$ cat config.mk
export PLATFORM = asap7
export DESIGN_NAME = mem_wb_stage
export DESIGN_NICKNAME = d
export VERILOG_FILES = /design/src/rtl/mem_wb_stage.sv
export SDC_FILE = /design/constraint.sdc
export NUM_CORES = 1
export LEC_CHECK = 0
export ABC_AREA = 1
export ABC_CLOCK_PERIOD_IN_PS = 240
export BUFFER_PORTS_ARGS = -buffer_cell BUFx2_ASAP7_75t_R
export CAP_MARGIN = 25
export CORE_MARGIN = 3
export CORE_UTILIZATION = 47
export CORNER = TC
export DETAILED_ROUTE_END_ITERATION = 16
export PLACE_DENSITY_LB_ADDON = 0.08
export SKIP_LAST_GASP = 1
export SYNTH_ARGS = -nofsm -noshare
export SYNTH_HDL_FRONTEND = slang
export SYNTH_SLANG_ARGS = --single-unit
$ cat constraint.sdc
# times in ps, capacitances in fF
create_clock -name clk -period 240 [get_ports clk]
set_input_delay 48 -clock clk [delete_from_list [all_inputs] [get_ports clk]]
set_output_delay 48 -clock clk [all_outputs]
set_load 10 [all_outputs]
$ cat src/rtl/mem_wb_stage.sv
// mem_wb_stage: memory access and register writeback stage.
// Accepts one operation at a time from the controller: ALU writeback, word load,
// word store or nop. Loads and stores run a req/gnt/rvalid handshake with data
// memory, and results are driven onto the register-file write port. All outputs
// are registered.
// Optional feature: define MEM_TMO_EN to abort a memory transaction that spends
// TMO_CYCLES cycles in REQ/WAIT without completing. err_timeout pulses on abort.
module mem_wb_stage #(
    parameter int unsigned DWIDTH     = 32,
    parameter int unsigned RWIDTH     = 6,
    parameter int unsigned TMO_CYCLES = 64
) (
    input  logic              clk,
    input  logic              rst,
    input  logic              in_valid,
    output logic              in_ready,
    input  logic [1:0]        in_op,
    input  logic [RWIDTH-1:0] in_rd,
    input  logic [DWIDTH-1:0] in_alu,
    input  logic [DWIDTH-1:0] in_wdata,
    output logic              mem_req,
    output logic              mem_we,
    output logic [DWIDTH-1:0] mem_addr,
    output logic [DWIDTH-1:0] mem_wdata,
    input  logic              mem_gnt,
    input  logic              mem_rvalid,
    input  logic [DWIDTH-1:0] mem_rdata,
    output logic              wb_we,
    output logic [RWIDTH-1:0] wb_wa,
    output logic [DWIDTH-1:0] wb_wd,
    output logic              store_done,
    output logic              err_misalign,
    output logic              err_timeout
);

    localparam logic [1:0] OP_ALU   = 2'b00;
    localparam logic [1:0] OP_LOAD  = 2'b01;
    localparam logic [1:0] OP_STORE = 2'b10;

    typedef enum logic [1:0] {
        S_IDLE,
        S_REQ,
        S_WAIT,
        S_WB
    } state_t;

    // The abort counter needs at least two states to be meaningful.
    if (TMO_CYCLES < 2) begin : g_bad_tmo
        $error("mem_wb_stage: TMO_CYCLES must be at least 2");
    end

    state_t state, state_nxt;

    // Captured operands of the operation in flight.
    logic [1:0]        cap_op,    cap_op_nxt;
    logic [RWIDTH-1:0] cap_rd,    cap_rd_nxt;
    logic [DWIDTH-1:0] cap_alu,   cap_alu_nxt;
    logic [DWIDTH-1:0] cap_wdata, cap_wdata_nxt;

    // Registered output state.
    logic              rdy_q,  rdy_nxt;
    logic              req_q,  req_nxt;
    logic              mwe_q,  mwe_nxt;
    logic              wbwe_q, wbwe_nxt;
    logic [RWIDTH-1:0] wa_q,   wa_nxt;
    logic [DWIDTH-1:0] wd_q,   wd_nxt;
    logic              sd_q,   sd_nxt;
    logic              mis_q,  mis_nxt;

`ifdef MEM_TMO_EN
    localparam int unsigned CNT_W = $clog2(TMO_CYCLES + 1);
    localparam logic [CNT_W-1:0] CNT_LIMIT = CNT_W'(TMO_CYCLES - 1);

    logic [CNT_W-1:0] cnt, cnt_nxt;
    logic             tmo_q, tmo_nxt;
    logic             expired;

    // Counter at or past the limit; >= so a grant on the last REQ cycle still
    // aborts on the first WAIT cycle without rvalid.
    assign expired = (cnt >= CNT_LIMIT);
`endif

    // State, captured operands and all registered outputs.
    always_ff @(posedge clk) begin
        if (rst) begin
            state     <= S_IDLE;
            cap_op    <= '0;
            cap_rd    <= '0;
            cap_alu   <= '0;
            cap_wdata <= '0;
            rdy_q     <= 1'b1;
            req_q     <= 1'b0;
            mwe_q     <= 1'b0;
            wbwe_q    <= 1'b0;
            wa_q      <= '0;
            wd_q      <= '0;
            sd_q      <= 1'b0;
            mis_q     <= 1'b0;
`ifdef MEM_TMO_EN
            cnt       <= '0;
            tmo_q     <= 1'b0;
`endif
        end else begin
            state     <= state_nxt;
            cap_op    <= cap_op_nxt;
            cap_rd    <= cap_rd_nxt;
            cap_alu   <= cap_alu_nxt;
            cap_wdata <= cap_wdata_nxt;
            rdy_q     <= rdy_nxt;
            req_q     <= req_nxt;
            mwe_q     <= mwe_nxt;
            wbwe_q    <= wbwe_nxt;
            wa_q      <= wa_nxt;
            wd_q      <= wd_nxt;
            sd_q      <= sd_nxt;
            mis_q     <= mis_nxt;
`ifdef MEM_TMO_EN
            cnt       <= cnt_nxt;
            tmo_q     <= tmo_nxt;
`endif
        end
    end

    // Next-state and next-output decode.
    always_comb begin
        state_nxt     = state;
        cap_op_nxt    = cap_op;
        cap_rd_nxt    = cap_rd;
        cap_alu_nxt   = cap_alu;
        cap_wdata_nxt = cap_wdata;
        req_nxt       = 1'b0;
        mwe_nxt       = 1'b0;
        wbwe_nxt      = 1'b0;
        wa_nxt        = wa_q;
        wd_nxt        = wd_q;
        sd_nxt        = 1'b0;
        mis_nxt       = 1'b0;
`ifdef MEM_TMO_EN
        cnt_nxt       = cnt;
        tmo_nxt       = 1'b0;
`endif

        unique case (state)
            S_IDLE: begin
                if (in_valid) begin
                    cap_op_nxt    = in_op;
                    cap_rd_nxt    = in_rd;
                    cap_alu_nxt   = in_alu;
                    cap_wdata_nxt = in_wdata;
                    case (in_op)
                        OP_ALU: begin
                            state_nxt = S_WB;
                            wbwe_nxt  = 1'b1;
                            wa_nxt    = in_rd;
                            wd_nxt    = in_alu;
                        end
                        OP_LOAD, OP_STORE: begin
                            if (in_alu[1:0] != 2'b00) begin
                                mis_nxt = 1'b1;
                            end else begin
                                state_nxt = S_REQ;
                                req_nxt   = 1'b1;
                                mwe_nxt   = (in_op == OP_STORE);
`ifdef MEM_TMO_EN
                                cnt_nxt   = '0;
`endif
                            end
                        end
                        default: ;  // nop: accepted, no side effects
                    endcase
                end
            end

            S_REQ: begin
                if (mem_gnt) begin
                    if (cap_op == OP_STORE) begin
                        state_nxt = S_IDLE;
                        sd_nxt    = 1'b1;
                    end else if (mem_rvalid) begin
                        state_nxt = S_WB;
                        wbwe_nxt  = 1'b1;
                        wa_nxt    = cap_rd;
                        wd_nxt    = mem_rdata;
                    end else begin
                        state_nxt = S_WAIT;
`ifdef MEM_TMO_EN
                        cnt_nxt   = cnt + 1'b1;
`endif
                    end
                end else begin
                    req_nxt = 1'b1;
                    mwe_nxt = mwe_q;
`ifdef MEM_TMO_EN
                    if (expired) begin
                        state_nxt = S_IDLE;
                        req_nxt   = 1'b0;
                        mwe_nxt   = 1'b0;
                        tmo_nxt   = 1'b1;
                    end else begin
                        cnt_nxt   = cnt + 1'b1;
                    end
`endif
                end
            end

            S_WAIT: begin
                if (mem_rvalid) begin
                    state_nxt = S_WB;
                    wbwe_nxt  = 1'b1;
                    wa_nxt    = cap_rd;
                    wd_nxt    = mem_rdata;
                end else begin
`ifdef MEM_TMO_EN
                    if (expired) begin
                        state_nxt = S_IDLE;
                        tmo_nxt   = 1'b1;
                    end else begin
                        cnt_nxt   = cnt + 1'b1;
                    end
`endif
                end
            end

            S_WB: begin
                state_nxt = S_IDLE;
            end

            default: begin
                state_nxt = S_IDLE;
            end
        endcase

        rdy_nxt = (state_nxt == S_IDLE);
    end

    assign in_ready     = rdy_q;
    assign mem_req      = req_q;
    assign mem_we       = mwe_q;
    assign mem_addr     = cap_alu;
    assign mem_wdata    = cap_wdata;
    assign wb_we        = wbwe_q;
    assign wb_wa        = wa_q;
    assign wb_wd        = wd_q;
    assign store_done   = sd_q;
    assign err_misalign = mis_q;
`ifdef MEM_TMO_EN
    assign err_timeout  = tmo_q;
`else
    assign err_timeout  = 1'b0;
`endif

endmodule
* Word level (Yosys, flattened, before mapping)
Index checks and enable logic that the tools add are counted.
Storage, ports and cells: word-level logic and storage cells 76, output and inout bits 109, register bits after elaboration 118, bits of input ports 109
Operators by class: reduce and logical (&&, ||, !) cells 10, bitwise logic cells 5, equality and inequality tests 10, mux-type cells 38
Operator list (count):
- $mux 32 | 5
- $pmux 32 s3 | 1
- $mux 6 | 5
- $pmux 6 s3 | 1
- $mux 1 | 16
- $mux 2 | 5
- $eq 2x2->1 const B | 4
- $pmux 2 s4 | 1
- $logic_not 2->1 | 3
- $ne 2x2->1 const B | 3
- $not 1->1 | 5
- $reduce_and 5->1 | 1
- $eq 2x1->1 const B | 2
- $pmux 1 s2 | 2
- $pmux 2 s2 | 1
- $reduce_or 4->1 | 1
- $pmux 1 s3 | 1
- $reduce_bool 3->1 | 1
- $reduce_or 3->1 | 1
- $ne 2x1->1 const B | 1
- $reduce_and 2->1 | 1
- $reduce_bool 2->1 | 1
- $reduce_or 2->1 | 1

* Logic depth before layout (Yosys ltp)
Gate-level depths: netlist of run 1.
depth in word-level cells 6, gate-level depth with buffers 8, gate-level depth less buffers 6

* Least setup slack after synthesis of run 1
No wires, ideal clock.
path kind register -> register, start register state[1], end register wa_q[0] (netlist: wb_wa[0]), path slack -7.9 ps, library setup time 20.5 ps, data arrival time 227.5 ps, buffers on the path 2, required time 219.5 ps, stages on the path, launching flop included 8, period minus slack after synthesis 247.9 ps, cell sequence DFFHQNx1 -> XOR2x2 -> NAND2x2 -> AND3x4 -> BUFx6f -> BUFx6f -> NOR2x1 -> NOR2x1
On the way: word-level cells in the longest chain between the ends 3, elaborated cells on any way between the ends 10, classes of those cells eq/ne (6); mux (1); reduce/logical (3)
RTL lines:
- from (decl) | line 52 | state_t state, state_nxt;
- from (signal assigned) | line 104 | state <= state_nxt;
- $eq 2x1->1 (tied with other cells) | line 143 | unique case (state)
- $ne 2x2->1 (no source line) (tied with other cells)
- $reduce_and 5->1 (no source line)
- to (signal assigned) | line 113 | wa_q <= wa_nxt;
- to (decl) | line 65 | logic [RWIDTH-1:0] wa_q, wa_nxt;
Several ways; a longest one is shown, not always the timed one. A chain may end at the register's enable or synchronous reset.

* Final worst setup path of run 1
start register state[0], end register cap_wdata[26] (netlist: mem_wdata[26])
On the way: word-level cells in the longest chain between the ends 2
RTL lines:
- $logic_not 2->1 | line 143
- $reduce_and 2->1 (no source line)
- to (signal assigned) | line 108 | cap_wdata <= cap_wdata_nxt;
- to (decl) | line 58 | logic [DWIDTH-1:0] cap_wdata, cap_wdata_nxt;
No other way between the ends.

==> flow_results.xml, run 1 <==
<?xml version="1.0" encoding="UTF-8"?>
<metrics>
  <group name="timing">
    <metric name="slew_headroom" unit="%">64.8</metric>
    <metric name="final_critical_delay_including_setup_and_external_delays" unit="ps">241</metric>
    <metric name="finalSetupViolCount" unit="">5</metric>
    <metric name="finalMaxSlewViolations" unit="">0</metric>
    <metric name="report.final.hold_viol_count" unit="">0</metric>
    <metric name="finalHoldWorstSlack" unit="ps">3.96</metric>
    <metric name="fin_worst_skew" unit="ps">4.82</metric>
    <metric name="worst_pin_slew" unit="ps">113</metric>
    <metric name="period_share" unit="%">101</metric>
    <metric name="worst_slack" unit="ps">-1.46</metric>
    <metric name="max_freq" unit="GHz">4.14</metric>
    <metric name="rsz0062_at_grt" unit="">yes</metric>
  </group>
  <group name="floorplanning">
    <metric name="die_y" unit="um">19.2</metric>
    <metric name="fp.coreArea" unit="sq um">167</metric>
    <metric name="start_util" unit="%">49.1</metric>
    <metric name="row_count" unit="">47</metric>
    <metric name="design.die.area" unit="sq um">368</metric>
    <metric name="pin_count" unit="">218</metric>
    <metric name="dieWidth" unit="um">19.2</metric>
  </group>
  <group name="drt">
    <metric name="drt_iter0_markers" unit="">144</metric>
    <metric name="routedLengthm2" unit="um">773</metric>
    <metric name="dr_total_vias" unit="">6616</metric>
    <metric name="drt_wl_total" unit="mm">2.36</metric>
    <metric name="wire_per_inst" unit="um">2.18</metric>
    <metric name="post-route-drc-count" unit="">0</metric>
    <metric name="wl_m4" unit="um">354</metric>
    <metric name="number_of_optimization_iterations_in_the_first_detailed_route_pass" unit="">4</metric>
    <metric name="detail_route.vias_per_cell" unit="">6.10</metric>
    <metric name="route.m3.wl" unit="mm">1.01</metric>
    <metric name="antenna_violating_nets_post_route" unit="">0</metric>
  </group>
  <group name="global_route">
    <metric name="grt_max_degree" unit="">53</metric>
    <metric name="grtUsageTotal" unit="%">7.55</metric>
    <metric name="grt_pass1_wl" unit="mm">3.46</metric>
    <metric name="gr-total-overflow" unit="">0</metric>
    <metric name="grt_pass1_vias" unit="">6527</metric>
  </group>
  <group name="place">
    <metric name="worst_slack_after_detailed_placement" unit="ps">-4.62</metric>
    <metric name="hpwlAfterDp" unit="mm">1.82</metric>
    <metric name="port-buffer-count" unit="">216</metric>
    <metric name="routabilityCongestion" unit="">0.559</metric>
    <metric name="placed_cell_area" unit="sq um">99.6</metric>
  </group>
  <group name="final_layout">
    <metric name="ff_latch_area" unit="sq um">34.4</metric>
    <metric name="finished_core_util" unit="%">68.5</metric>
    <metric name="multiInputGateArea" unit="sq um">37.1</metric>
    <metric name="fin_area" unit="sq um">114</metric>
    <metric name="area_growth_from_synthesis_to_layout" unit="%">39.6</metric>
    <metric name="antenna_cells_inserted" unit="">0</metric>
    <metric name="layout_cell_share_with_drive_strength_beyond_1" unit="%">51.8</metric>
    <metric name="design.final.nets" unit="">1086</metric>
    <metric name="fillers" unit="">904</metric>
  </group>
  <group name="critical_path">
    <metric name="setup.worst_path.class" unit="">reg2reg</metric>
    <metric name="worst_ep_arrival_time" unit="ps">310</metric>
    <metric name="worstSetupEndpointType" unit="">register</metric>
    <metric name="timing.critical_path.from_type" unit="">register</metric>
    <metric name="highest_fanout_seen_on_the_critical_path" unit="">17</metric>
    <metric name="timing.critical_path.required" unit="ps">309</metric>
  </group>
  <group name="synthesis">
    <metric name="ys_types" unit="">22</metric>
    <metric name="synth_comb_area_leader" unit="">compound AO/OA/AOI/OAI gates</metric>
    <metric name="share_of_the_synthesized_netlist_area_taken_by_xor_and_xnor_gates" unit="%">0.393</metric>
    <metric name="synthAdderAreaFrac" unit="%">0</metric>
    <metric name="synth-compound-area-share" unit="%">29.5</metric>
    <metric name="synth-warning-count" unit="">1</metric>
    <metric name="synth.yosys.seq_area_share" unit="%">42.1</metric>
    <metric name="synthesis.instances" unit="">684</metric>
    <metric name="synth_simple_gate_area_share" unit="%">14.7</metric>
    <metric name="synth_largest_area_cell" unit="">DFFHQNx1</metric>
    <metric name="ys_ff_latch" unit="">118</metric>
    <metric name="synth.avg_cell_area" unit="sq um">0.119</metric>
    <metric name="mappedNetlistArea" unit="sq um">81.7</metric>
    <metric name="synth_top_cell_area_share" unit="%">42.1</metric>
    <metric name="synth_nets" unit="">793</metric>
    <metric name="synth_top_cells_by_area" unit="">DFFHQNx1 42%, OA21x2 18%, OAI21x1 11%</metric>
  </group>
  <group name="clock_tree">
    <metric name="clock_sinks" unit="">118</metric>
    <metric name="cts_max_level" unit="">4</metric>
    <metric name="cts_buffers" unit="">17</metric>
    <metric name="cts-root-buf" unit="">BUFx4</metric>
    <metric name="cts.clk_slew.worst_paths" unit="ps">13</metric>
    <metric name="cts_buffer_depth" unit="">2</metric>
    <metric name="tritoncts" unit="">done</metric>
    <metric name="clk-insertion-delay-late" unit="ps">82</metric>
  </group>
  <group name="outcome">
    <metric name="violations" unit="">setup timing</metric>
    <metric name="outcome" unit="">finished with violations</metric>
  </group>
  <group name="pwr">
    <metric name="vdd_ir_drop_max" unit="uV">9270</metric>
    <metric name="p_per_area" unit="nW/um^2">31100</metric>
    <metric name="design_power_total" unit="mW">3.55</metric>
    <metric name="total_leakage_power" unit="nW">106</metric>
  </group>
  <group name="min_path">
    <metric name="min_path_type" unit="">in2reg</metric>
  </group>
  <group name="job">
    <metric name="drv_cap" unit="">0</metric>
  </group>
</metrics>
-- cells in the mapped netlist --
cell type	number
AND3x4	1
TIELOx1	1
OAI21x1	79
XOR2x2	1
NAND3x1	1
AND2x2	3
BUFx6f	6
NAND2x2	1
XNOR2x2	1
BUFx3	7
INVx1	159
AOI21x1	2
NAND2x1	41
AND5x1	1
OR4x1	1
OA21x2	143
NOR2x1	80
AND3x1	2
OR3x1	3
BUFx2	32
DFFHQNx1	118
AO21x1	1
-- layout make-up --
type                            instances  area share (%)
Clock inverter                          2           0.128
Tap cell                               94            2.40
Inverter                              159            6.15
Tie cell                                1          0.0383
Clock buffer                           30            4.93
Sequential cell                       118            30.2
Timing Repair Buffer                  319            23.6
Multi-Input combinational cell        361            32.5
-- registers in the layout, summed over array words and instances, names as in the netlist --
register and count:
mem_addr 32, mem_wdata 32, wb_wd 32, cap_rd 6
wb_wa 6, cap_op 2, state 2, err_misalign 1
in_ready 1, mem_req 1, mem_we 1, store_done 1
wb_we 1
-- repair_timing --
item	in CTS	in global routing
hold buffers	75	0
endpoints found under the setup margin	26	202
cloned	0	3
endpoints found under the hold margin	75	0
resized for setup	17	118
pin swaps	0	3
setup buffers	0	1
-- cells by family (layout without fill, tap and decap cells) --
group,count (synthesis),count (layout)
AOI/OAI and AO/OA,225,225
and+or+nand+nor,134,134
xor gates and xnor gates,2,2
other,1,1
buffers and inverters,204,510
DFF,118,118
-- metal layers --
| metal | track usage (%) | vias to the layer above |
|---|---|---|
| M7 | 0 | - |
| M6 | 0 | 0 |
| M5 | 4.39 | 2 |
| M4 | 5.50 | 146 |
| M3 | 13.7 | 411 |
| M2 | 13.8 | 3378 |
| M1 | - | 2679 |
-- cells in the final DEF, fill, tap and decap left out, types with 2 or more instances in the layout --
cell type / n
INVx3: 4
AOI21x1: 2
BUFx10: 28
BUFx3: 104
NAND2x1: 32
OAI21x1: 79
BUFx4f: 7
INVx1: 157
NAND2x2: 10
BUFx6f: 17
OR3x1: 3
AND3x1: 2
BUFx2: 189
DFFHQNx1: 118
OA21x2: 143
AND2x2: 3
NOR2x1: 80
-- where the power goes --
group | total (mW) | leakage (nW) | switching (mW) | internal, mW
Sequential | 0.916 | 26.7 | 0.0456 | 0.870
Clock | 0.715 | 8.42 | 0.239 | 0.476
Combinational | 1.92 | 71.1 | 1.26 | 0.659
Total | 3.55 | 106 | 1.54 | 2.01
-- through the flow --
step	std cells	setup TNS, ps
6_report	1084	-3.03
2_1_floorplan	684	-26.4
3_5_place_dp	973	-54.6
4_1_cts	1080	-2.41
3_3_place_gp	973	0
5_1_grt	1084	-457
-- path summary, 6_finish.rpt --
check | cells past startpoint | slack [ps] | to | start
worst max-delay path | 6 | -1 | mem_wdata[26] | state[0]
worst min-delay path | 3 | 4 | err_misalign | in_op[1]
worst max register to register | 6 | -1 | mem_wdata[26] | state[0]
worst min register to register | 1 | 57 | cap_op[1] | cap_op[1]
-- worst max-delay path, cell delays in order (launching register included) --
cell and delay [ps]:
DFFHQNx1 64, BUFx3 27, AND3x1 34, BUFx6f 26, BUFx6f 24, OA21x2 26, OA21x2 22
(Power assumes the default switching activity.)
==> run 2, diff against run 1 <==
--- a/config.mk
+++ b/config.mk
@@ -7,10 +7,10 @@
 export LEC_CHECK = 0
 export ABC_AREA = 1
 export ABC_CLOCK_PERIOD_IN_PS = 240
-export BUFFER_PORTS_ARGS = -buffer_cell BUFx2_ASAP7_75t_R
+export BUFFER_PORTS_ARGS = -buffer_cell BUFx3_ASAP7_75t_R
 export CAP_MARGIN = 25
 export CORE_MARGIN = 3
-export CORE_UTILIZATION = 47
+export CORE_UTILIZATION = 30
 export CORNER = TC
 export DETAILED_ROUTE_END_ITERATION = 16
 export PLACE_DENSITY_LB_ADDON = 0.08
==> run 2 against run 1 <==
Against the previous run:
- the run still ends with setup timing unresolved
- total power rose by 2.8%
- global-route usage fell by 1.5 points
- largest power group unchanged
- sequential power barely moved
- routed wire length rose by 10%
- critical path depth did not move
- cell count rose by 6.7%
- combinational power rose by 3%
==> flow_results.xml, run 2 (synthesis gave the netlist of run 1 again) <==
<?xml version="1.0" encoding="UTF-8"?>
<metrics>
  <group name="outcome">
    <metric name="outcome" unit="">finished with violations</metric>
    <metric name="violations" unit="">setup timing</metric>
  </group>
  <group name="global_route">
    <metric name="gr-total-overflow" unit="">0</metric>
    <metric name="grtUsageTotal" unit="%">6.08</metric>
    <metric name="grt_pass1_vias" unit="">6693</metric>
    <metric name="grt_pass1_wl" unit="mm">3.78</metric>
    <metric name="grt_max_degree" unit="">39</metric>
  </group>
  <group name="timing">
    <metric name="finalHoldWorstSlack" unit="ps">5.23</metric>
    <metric name="max_freq" unit="GHz">4.11</metric>
    <metric name="worst_pin_slew" unit="ps">88.4</metric>
    <metric name="finalMaxSlewViolations" unit="">0</metric>
    <metric name="rsz0062_at_grt" unit="">yes</metric>
    <metric name="final_critical_delay_including_setup_and_external_delays" unit="ps">243</metric>
    <metric name="period_share" unit="%">101</metric>
    <metric name="worst_slack" unit="ps">-3.19</metric>
    <metric name="fin_worst_skew" unit="ps">4.87</metric>
    <metric name="report.final.hold_viol_count" unit="">0</metric>
    <metric name="setup-tns-final" unit="ps">-8.65</metric>
    <metric name="finalSetupViolCount" unit="">4</metric>
    <metric name="slew_headroom" unit="%">72.4</metric>
  </group>
  <group name="floorplanning">
    <metric name="row_count" unit="">60</metric>
    <metric name="fp.coreArea" unit="sq um">267</metric>
    <metric name="die_y" unit="um">22.5</metric>
    <metric name="start_util" unit="%">30.6</metric>
    <metric name="pin_count" unit="">218</metric>
    <metric name="design.die.area" unit="sq um">506</metric>
    <metric name="dieWidth" unit="um">22.5</metric>
  </group>
  <group name="pwr">
    <metric name="total_leakage_power" unit="nW">117</metric>
    <metric name="design_power_total" unit="mW">3.65</metric>
    <metric name="p_per_area" unit="nW/um^2">30000</metric>
    <metric name="vdd_ir_drop_max" unit="uV">12900</metric>
  </group>
  <group name="clock_tree">
    <metric name="clk-insertion-delay-late" unit="ps">83</metric>
    <metric name="cts-root-buf" unit="">BUFx4</metric>
    <metric name="tritoncts" unit="">done</metric>
    <metric name="cts.clk_slew.worst_paths" unit="ps">15</metric>
    <metric name="cts_max_level" unit="">4</metric>
    <metric name="clock_sinks" unit="">118</metric>
    <metric name="cts_buffer_depth" unit="">2</metric>
    <metric name="cts_buffers" unit="">17</metric>
  </group>
  <group name="final_layout">
    <metric name="most_frequent_cells_in_the_layout" unit="">179 x BUFx3, 155 x INVx1, 143 x OA21x2</metric>
    <metric name="layout_cell_share_with_drive_strength_beyond_1" unit="%">53.4</metric>
    <metric name="layout_commonest_cell" unit="">BUFx3</metric>
    <metric name="fillers" unit="">1360</metric>
    <metric name="antenna_cells_inserted" unit="">0</metric>
    <metric name="design.final.nets" unit="">1133</metric>
    <metric name="area_growth_from_synthesis_to_layout" unit="%">48.7</metric>
  </group>
  <group name="critical_path">
    <metric name="crit_path_cell_count" unit="">6</metric>
    <metric name="timing.critical_path.required" unit="ps">316</metric>
    <metric name="setup.worst_path.class" unit="">reg2reg</metric>
    <metric name="worstPathBufferInverterCount" unit="">1</metric>
    <metric name="max_incr_delay_on_cp" unit="ps">59</metric>
    <metric name="path_delay_family" unit="">flip-flops</metric>
    <metric name="timing.critical_path.from_type" unit="">register</metric>
    <metric name="reg2reg_depth" unit="">6</metric>
    <metric name="worstSetupEndpointType" unit="">register</metric>
    <metric name="crit_path_frequent_cell" unit="">OAI21x1</metric>
    <metric name="crit_chain" unit="">XOR2x2 -&gt; BUFx10 -&gt; NAND2x1 -&gt; OAI21x1 -&gt; OAI21x1 -&gt; NOR2x1</metric>
    <metric name="crit_slowest_cell" unit="">DFFHQNx1</metric>
    <metric name="worst_ep_arrival_time" unit="ps">319</metric>
    <metric name="highest_fanout_seen_on_the_critical_path" unit="">38</metric>
  </group>
  <group name="job">
    <metric name="drv_cap" unit="">0</metric>
  </group>
  <group name="place">
    <metric name="routabilityCongestion" unit="">0.534</metric>
    <metric name="port-buffer-count" unit="">216</metric>
    <metric name="worst_slack_after_detailed_placement" unit="ps">-6.45</metric>
    <metric name="hpwlAfterDp" unit="mm">2.08</metric>
  </group>
  <group name="drt">
    <metric name="number_of_optimization_iterations_in_the_first_detailed_route_pass" unit="">4</metric>
    <metric name="wire_per_inst" unit="um">2.25</metric>
    <metric name="drt_wl_total" unit="mm">2.60</metric>
    <metric name="drt_iter0_markers" unit="">78</metric>
    <metric name="post-route-drc-count" unit="">0</metric>
    <metric name="antenna_violating_nets_post_route" unit="">0</metric>
    <metric name="detail_route.vias_per_cell" unit="">5.82</metric>
    <metric name="dr_total_vias" unit="">6728</metric>
  </group>
  <group name="min_path">
    <metric name="min_path_type" unit="">in2reg</metric>
    <metric name="min_delay_path_depth" unit="">3</metric>
  </group>
</metrics>
-- run 2: worst paths after layout --
| check | from | end | slack [ps] |
|---|---|---|---|
| worst max-delay path | state[1] | wb_wd[16] | -3 |
| worst min register to register | cap_op[1] | cap_op[1] | 56 |
| worst min-delay path | in_alu[14] | mem_addr[14] | 5 |
| worst max register to register | state[1] | wb_wd[16] | -3 |
-- run 2: where the power goes --
group / internal [mW] / switching [mW]
combinational: 0.713 / 1.26
clock: 0.488 / 0.278
sequential: 0.869 / 0.0456
total: 2.07 / 1.58
-- run 2: worst reg2reg max path: stages, from the launching register on --
cell and delay (ps):
DFFHQNx1 59, XOR2x2 42, BUFx10 34, NAND2x1 54
OAI21x1 17, OAI21x1 18, NOR2x1 12
-- run 2: what timing repair did --
| item | 4_1_cts | 5_1_grt |
|---|---|---|
| gates resized for setup | 0 | 72 |
| pin swaps | 1 | 0 |
| hold endpoints to repair | 77 | 35 |
| endpoints found under the setup margin | 37 | 144 |
| hold buffers | 86 | 35 |
| setup buffers | 1 | 1 |
-- run 2: area by class of cell --
class / count / area [sq um] / share of cell area, %
inverter: 159 / 7.04 / 5.80
timing repair buffer: 366 / 33.8 / 27.8
tap: 120 / 3.50 / 2.88
sequential: 118 / 34.4 / 28.3
clock inverter: 9 / 0.860 / 0.708
tie: 1 / 0.0437 / 0.0360
multi-input combinational: 361 / 36.6 / 30.1
clock buffer: 23 / 5.29 / 4.36
-- run 2: stage by stage --
| step | cells | utilization [%] | cell area, sq um |
|---|---|---|---|
| floorplan | 684 | - | 82.2 |
| global placement | 1002 | 39.0 | 104 |
| detailed placement | 1002 | 39.0 | 104 |
| CTS | 1121 | 43.7 | 117 |
| global route | 1157 | 45.5 | 122 |
| finish | 1157 | 45.5 | 122 |
-- run 2: layer usage --
metal | GRT usage (%) | routed length, um | part of all wire (%) | up-vias
M5 | 4.29 | 317 | 12 | 4
M4 | 4.06 | 302 | 12 | 152
M1 | - | - | - | 2774
M7 | 0 | 0 | 0 | -
M3 | 11.0 | 1120 | 43 | 337
M6 | 0 | 0 | 0 | 2
M2 | 10.8 | 867 | 33 | 3459
==> run 3, diff against run 2 <==
--- a/config.mk
+++ b/config.mk
@@ -10,9 +10,10 @@
 export BUFFER_PORTS_ARGS = -buffer_cell BUFx3_ASAP7_75t_R
 export CAP_MARGIN = 25
 export CORE_MARGIN = 3
-export CORE_UTILIZATION = 30
+export CORE_UTILIZATION = 38
 export CORNER = TC
 export DETAILED_ROUTE_END_ITERATION = 16
+export HOLD_SLACK_MARGIN = 2.0
 export PLACE_DENSITY_LB_ADDON = 0.08
 export SKIP_LAST_GASP = 1
 export SYNTH_ARGS = -nofsm -noshare
==> run 3 against run 2 <==
Against the previous run:
- the flow still finishes with violations (setup timing)
- first-iteration DRC count up 120%
- die area is 16% lower
- sequential cell count unchanged
- clock power rose by 3.5%
- maximum frequency is 3.9% lower
- combinational power up 4%
- setup slack got worse by 9.9 ps
- sequential share of layout area fell by 0.55 points
- critical path type unchanged
- critical endpoint is now mem_addr[5]
==> flow_results.xml, run 3 (synthesis gave the netlist of run 1 again) <==
<?xml version="1.0" encoding="UTF-8"?>
<metrics>
  <group name="floorplanning">
    <metric name="start_util" unit="%">39.0</metric>
    <metric name="row_count" unit="">53</metric>
    <metric name="die_y" unit="um">20.7</metric>
    <metric name="fp.coreArea" unit="sq um">209</metric>
    <metric name="design.die.area" unit="sq um">427</metric>
    <metric name="pin_count" unit="">218</metric>
    <metric name="dieWidth" unit="um">20.7</metric>
  </group>
  <group name="timing">
    <metric name="report.final.hold_viol_count" unit="">0</metric>
    <metric name="fin_worst_skew" unit="ps">4.43</metric>
    <metric name="finalSetupViolCount" unit="">28</metric>
    <metric name="max_freq" unit="GHz">3.95</metric>
    <metric name="setup-tns-final" unit="ps">-239</metric>
    <metric name="slew_headroom" unit="%">74.9</metric>
    <metric name="worst_pin_slew" unit="ps">80.5</metric>
    <metric name="worst_slack" unit="ps">-13.1</metric>
    <metric name="finalHoldWorstSlack" unit="ps">6.02</metric>
    <metric name="period_share" unit="%">105</metric>
    <metric name="finalMaxSlewViolations" unit="">0</metric>
    <metric name="rsz0062_at_grt" unit="">yes</metric>
    <metric name="final_critical_delay_including_setup_and_external_delays" unit="ps">253</metric>
  </group>
  <group name="drt">
    <metric name="drt_wl_total" unit="mm">2.55</metric>
    <metric name="detail_route.vias_per_cell" unit="">5.91</metric>
    <metric name="post-route-drc-count" unit="">0</metric>
    <metric name="antenna_violating_nets_post_route" unit="">0</metric>
    <metric name="number_of_optimization_iterations_in_the_first_detailed_route_pass" unit="">4</metric>
    <metric name="drt_iter0_markers" unit="">171</metric>
    <metric name="wire_per_inst" unit="um">2.18</metric>
    <metric name="dr_total_vias" unit="">6912</metric>
  </group>
  <group name="final_layout">
    <metric name="area_growth_from_synthesis_to_layout" unit="%">51.7</metric>
    <metric name="antenna_cells_inserted" unit="">0</metric>
    <metric name="most_frequent_cells_in_the_layout" unit="">202 x BUFx3, 154 x INVx1, 145 x BUFx2</metric>
    <metric name="layout_cell_share_with_drive_strength_beyond_1" unit="%">55.9</metric>
    <metric name="layout_commonest_cell" unit="">BUFx3</metric>
    <metric name="layoutNonFillerInstCount" unit="">1170</metric>
    <metric name="design.final.nets" unit="">1160</metric>
  </group>
  <group name="clock_tree">
    <metric name="cts_buffers" unit="">17</metric>
    <metric name="clock_sinks" unit="">118</metric>
    <metric name="cts.clk_slew.worst_paths" unit="ps">15</metric>
    <metric name="cts_max_level" unit="">4</metric>
    <metric name="clk-insertion-delay-late" unit="ps">82</metric>
    <metric name="cts_buffer_depth" unit="">2</metric>
    <metric name="cts-root-buf" unit="">BUFx4</metric>
    <metric name="tritoncts" unit="">done</metric>
  </group>
  <group name="pwr">
    <metric name="total_leakage_power" unit="nW">120</metric>
    <metric name="vdd_ir_drop_max" unit="uV">8970</metric>
    <metric name="p_per_area" unit="nW/um^2">30300</metric>
  </group>
  <group name="global_route">
    <metric name="grt_max_degree" unit="">52</metric>
    <metric name="gr-total-overflow" unit="">0</metric>
    <metric name="grt_pass1_vias" unit="">6464</metric>
    <metric name="global_route.usage.m3" unit="%">12.3</metric>
    <metric name="globalRoute.busiestLayer" unit="">M2</metric>
    <metric name="grtUsagem2" unit="%">12.3</metric>
    <metric name="use_m4" unit="%">4.76</metric>
    <metric name="grtUsageTotal" unit="%">6.66</metric>
    <metric name="grt_pass1_wl" unit="mm">3.59</metric>
  </group>
  <group name="outcome">
    <metric name="outcome" unit="">finished with violations</metric>
    <metric name="violations" unit="">setup timing</metric>
  </group>
  <group name="place">
    <metric name="port-buffer-count" unit="">216</metric>
    <metric name="hpwlAfterDp" unit="mm">1.87</metric>
    <metric name="routabilityCongestion" unit="">0.531</metric>
    <metric name="dp_cells" unit="">986</metric>
  </group>
  <group name="critical_path">
    <metric name="crit_path_start" unit="">state[0]</metric>
    <metric name="highest_fanout_seen_on_the_critical_path" unit="">48</metric>
    <metric name="timing.critical_path.from_type" unit="">register</metric>
    <metric name="worst_ep_arrival_time" unit="ps">328</metric>
    <metric name="reg2reg_depth" unit="">5</metric>
    <metric name="crit_path_cell_count" unit="">5</metric>
    <metric name="crit_slowest_cell" unit="">DFFHQNx1</metric>
    <metric name="critical_path.endpoint" unit="">mem_addr[5]</metric>
    <metric name="max_incr_delay_on_cp" unit="ps">64</metric>
    <metric name="worstPathBufferInverterCount" unit="">3</metric>
    <metric name="crit_chain" unit="">BUFx3 -&gt; AND3x2 -&gt; INVx2 -&gt; BUFx12f -&gt; OA21x2</metric>
    <metric name="r2r-start" unit="">state[0]</metric>
    <metric name="regToRegEndpoint" unit="">mem_addr[5]</metric>
    <metric name="setup.worst_path.class" unit="">reg2reg</metric>
    <metric name="worstSetupEndpointType" unit="">register</metric>
    <metric name="path_delay_family" unit="">buffers and inverters</metric>
    <metric name="worst_setup_slack_for_register_to_register_paths" unit="ps">-13</metric>
    <metric name="timing.critical_path.required" unit="ps">315</metric>
  </group>
  <group name="job">
    <metric name="drv_cap" unit="">0</metric>
  </group>
  <group name="min_path">
    <metric name="min_path_type" unit="">in2reg</metric>
  </group>
</metrics>
## run 3: changes by cell type in the layout (fill, tap and decap cells not counted), sizes merged
cell	delta
INV	-1
BUF	+28
## run 3: timing repair
| action | 4_1_cts | 5_1_grt |
|---|---|---|
| endpoints found under the hold margin | 84 | 48 |
| endpoints found under the setup margin | 8 | 129 |
| pin swaps | 0 | 11 |
| hold buffers | 97 | 48 |
| gates resized for setup | 2 | 70 |
| gates cloned | 0 | 4 |
| setup buffers | 0 | 3 |
## run 3: cell type report
class | count | area, sq um
clock buffers | 24 | 5.64
inverters | 159 | 7.04
fillers | 1109 | 85.5
clock inverters | 8 | 0.787
well taps | 106 | 3.09
tie cells | 1 | 0.0437
flip-flops and latches | 118 | 34.4
multi-input cells | 361 | 37.4
repair buffers | 393 | 35.5
## run 3: where the power goes
group	total, mW	switching, mW	leakage, nW	internal, mW
Combinational	2.04	1.29	83.4	0.749
Sequential	0.915	0.0456	26.7	0.869
Clock	0.793	0.275	9.62	0.518
Total	3.75	1.62	120	2.14
## run 3: metal layers
metal  up-vias  part of all wire (%)  wire, um
M6           0                     0         0
M4         158                    12       301
M2        3560                    35       883
M7           -                     0         0
M1        2827                     -         -
M5           0                   8.8       225
M3         367                    45      1140
## run 3: how the worst min path moves through the flow
stage | depth (start not counted) | slack, ps | startpoint | end
detailed placement | 1 | 57 | cap_op[1] | cap_op[1]
global placement | 1 | 56 | cap_op[1] | cap_op[1]
floorplan | 1 | 43 | rst | mem_we
global route | 3 | 3 | in_alu[4] | mem_addr[4]
CTS | 3 | 2 | in_rd[2] | cap_rd[2]
finish | 5 | 6 | mem_rdata[23] | wb_wd[23]
## run 3: per-stage QoR
step           instance area (sq um)  util, %  worst slack (ps)  total power, mW
2_1_floorplan                   82.2        -             -3.06             2.42
3_3_place_gp                     103     49.3             -7.13             2.78
3_5_place_dp                     103     49.3             -8.99             2.79
4_1_cts                          117     55.7            -0.598             3.61
5_1_grt                          124     59.2             -7.45             3.87
6_report                         124     59.2             -13.1             3.75
## run 3: tightest hold or removal path, cell delays in order
cell and delay, ps:
BUFx3 14, NAND2x1 11, OAI21x1 9, OAI21x1 11, NOR2x1 8
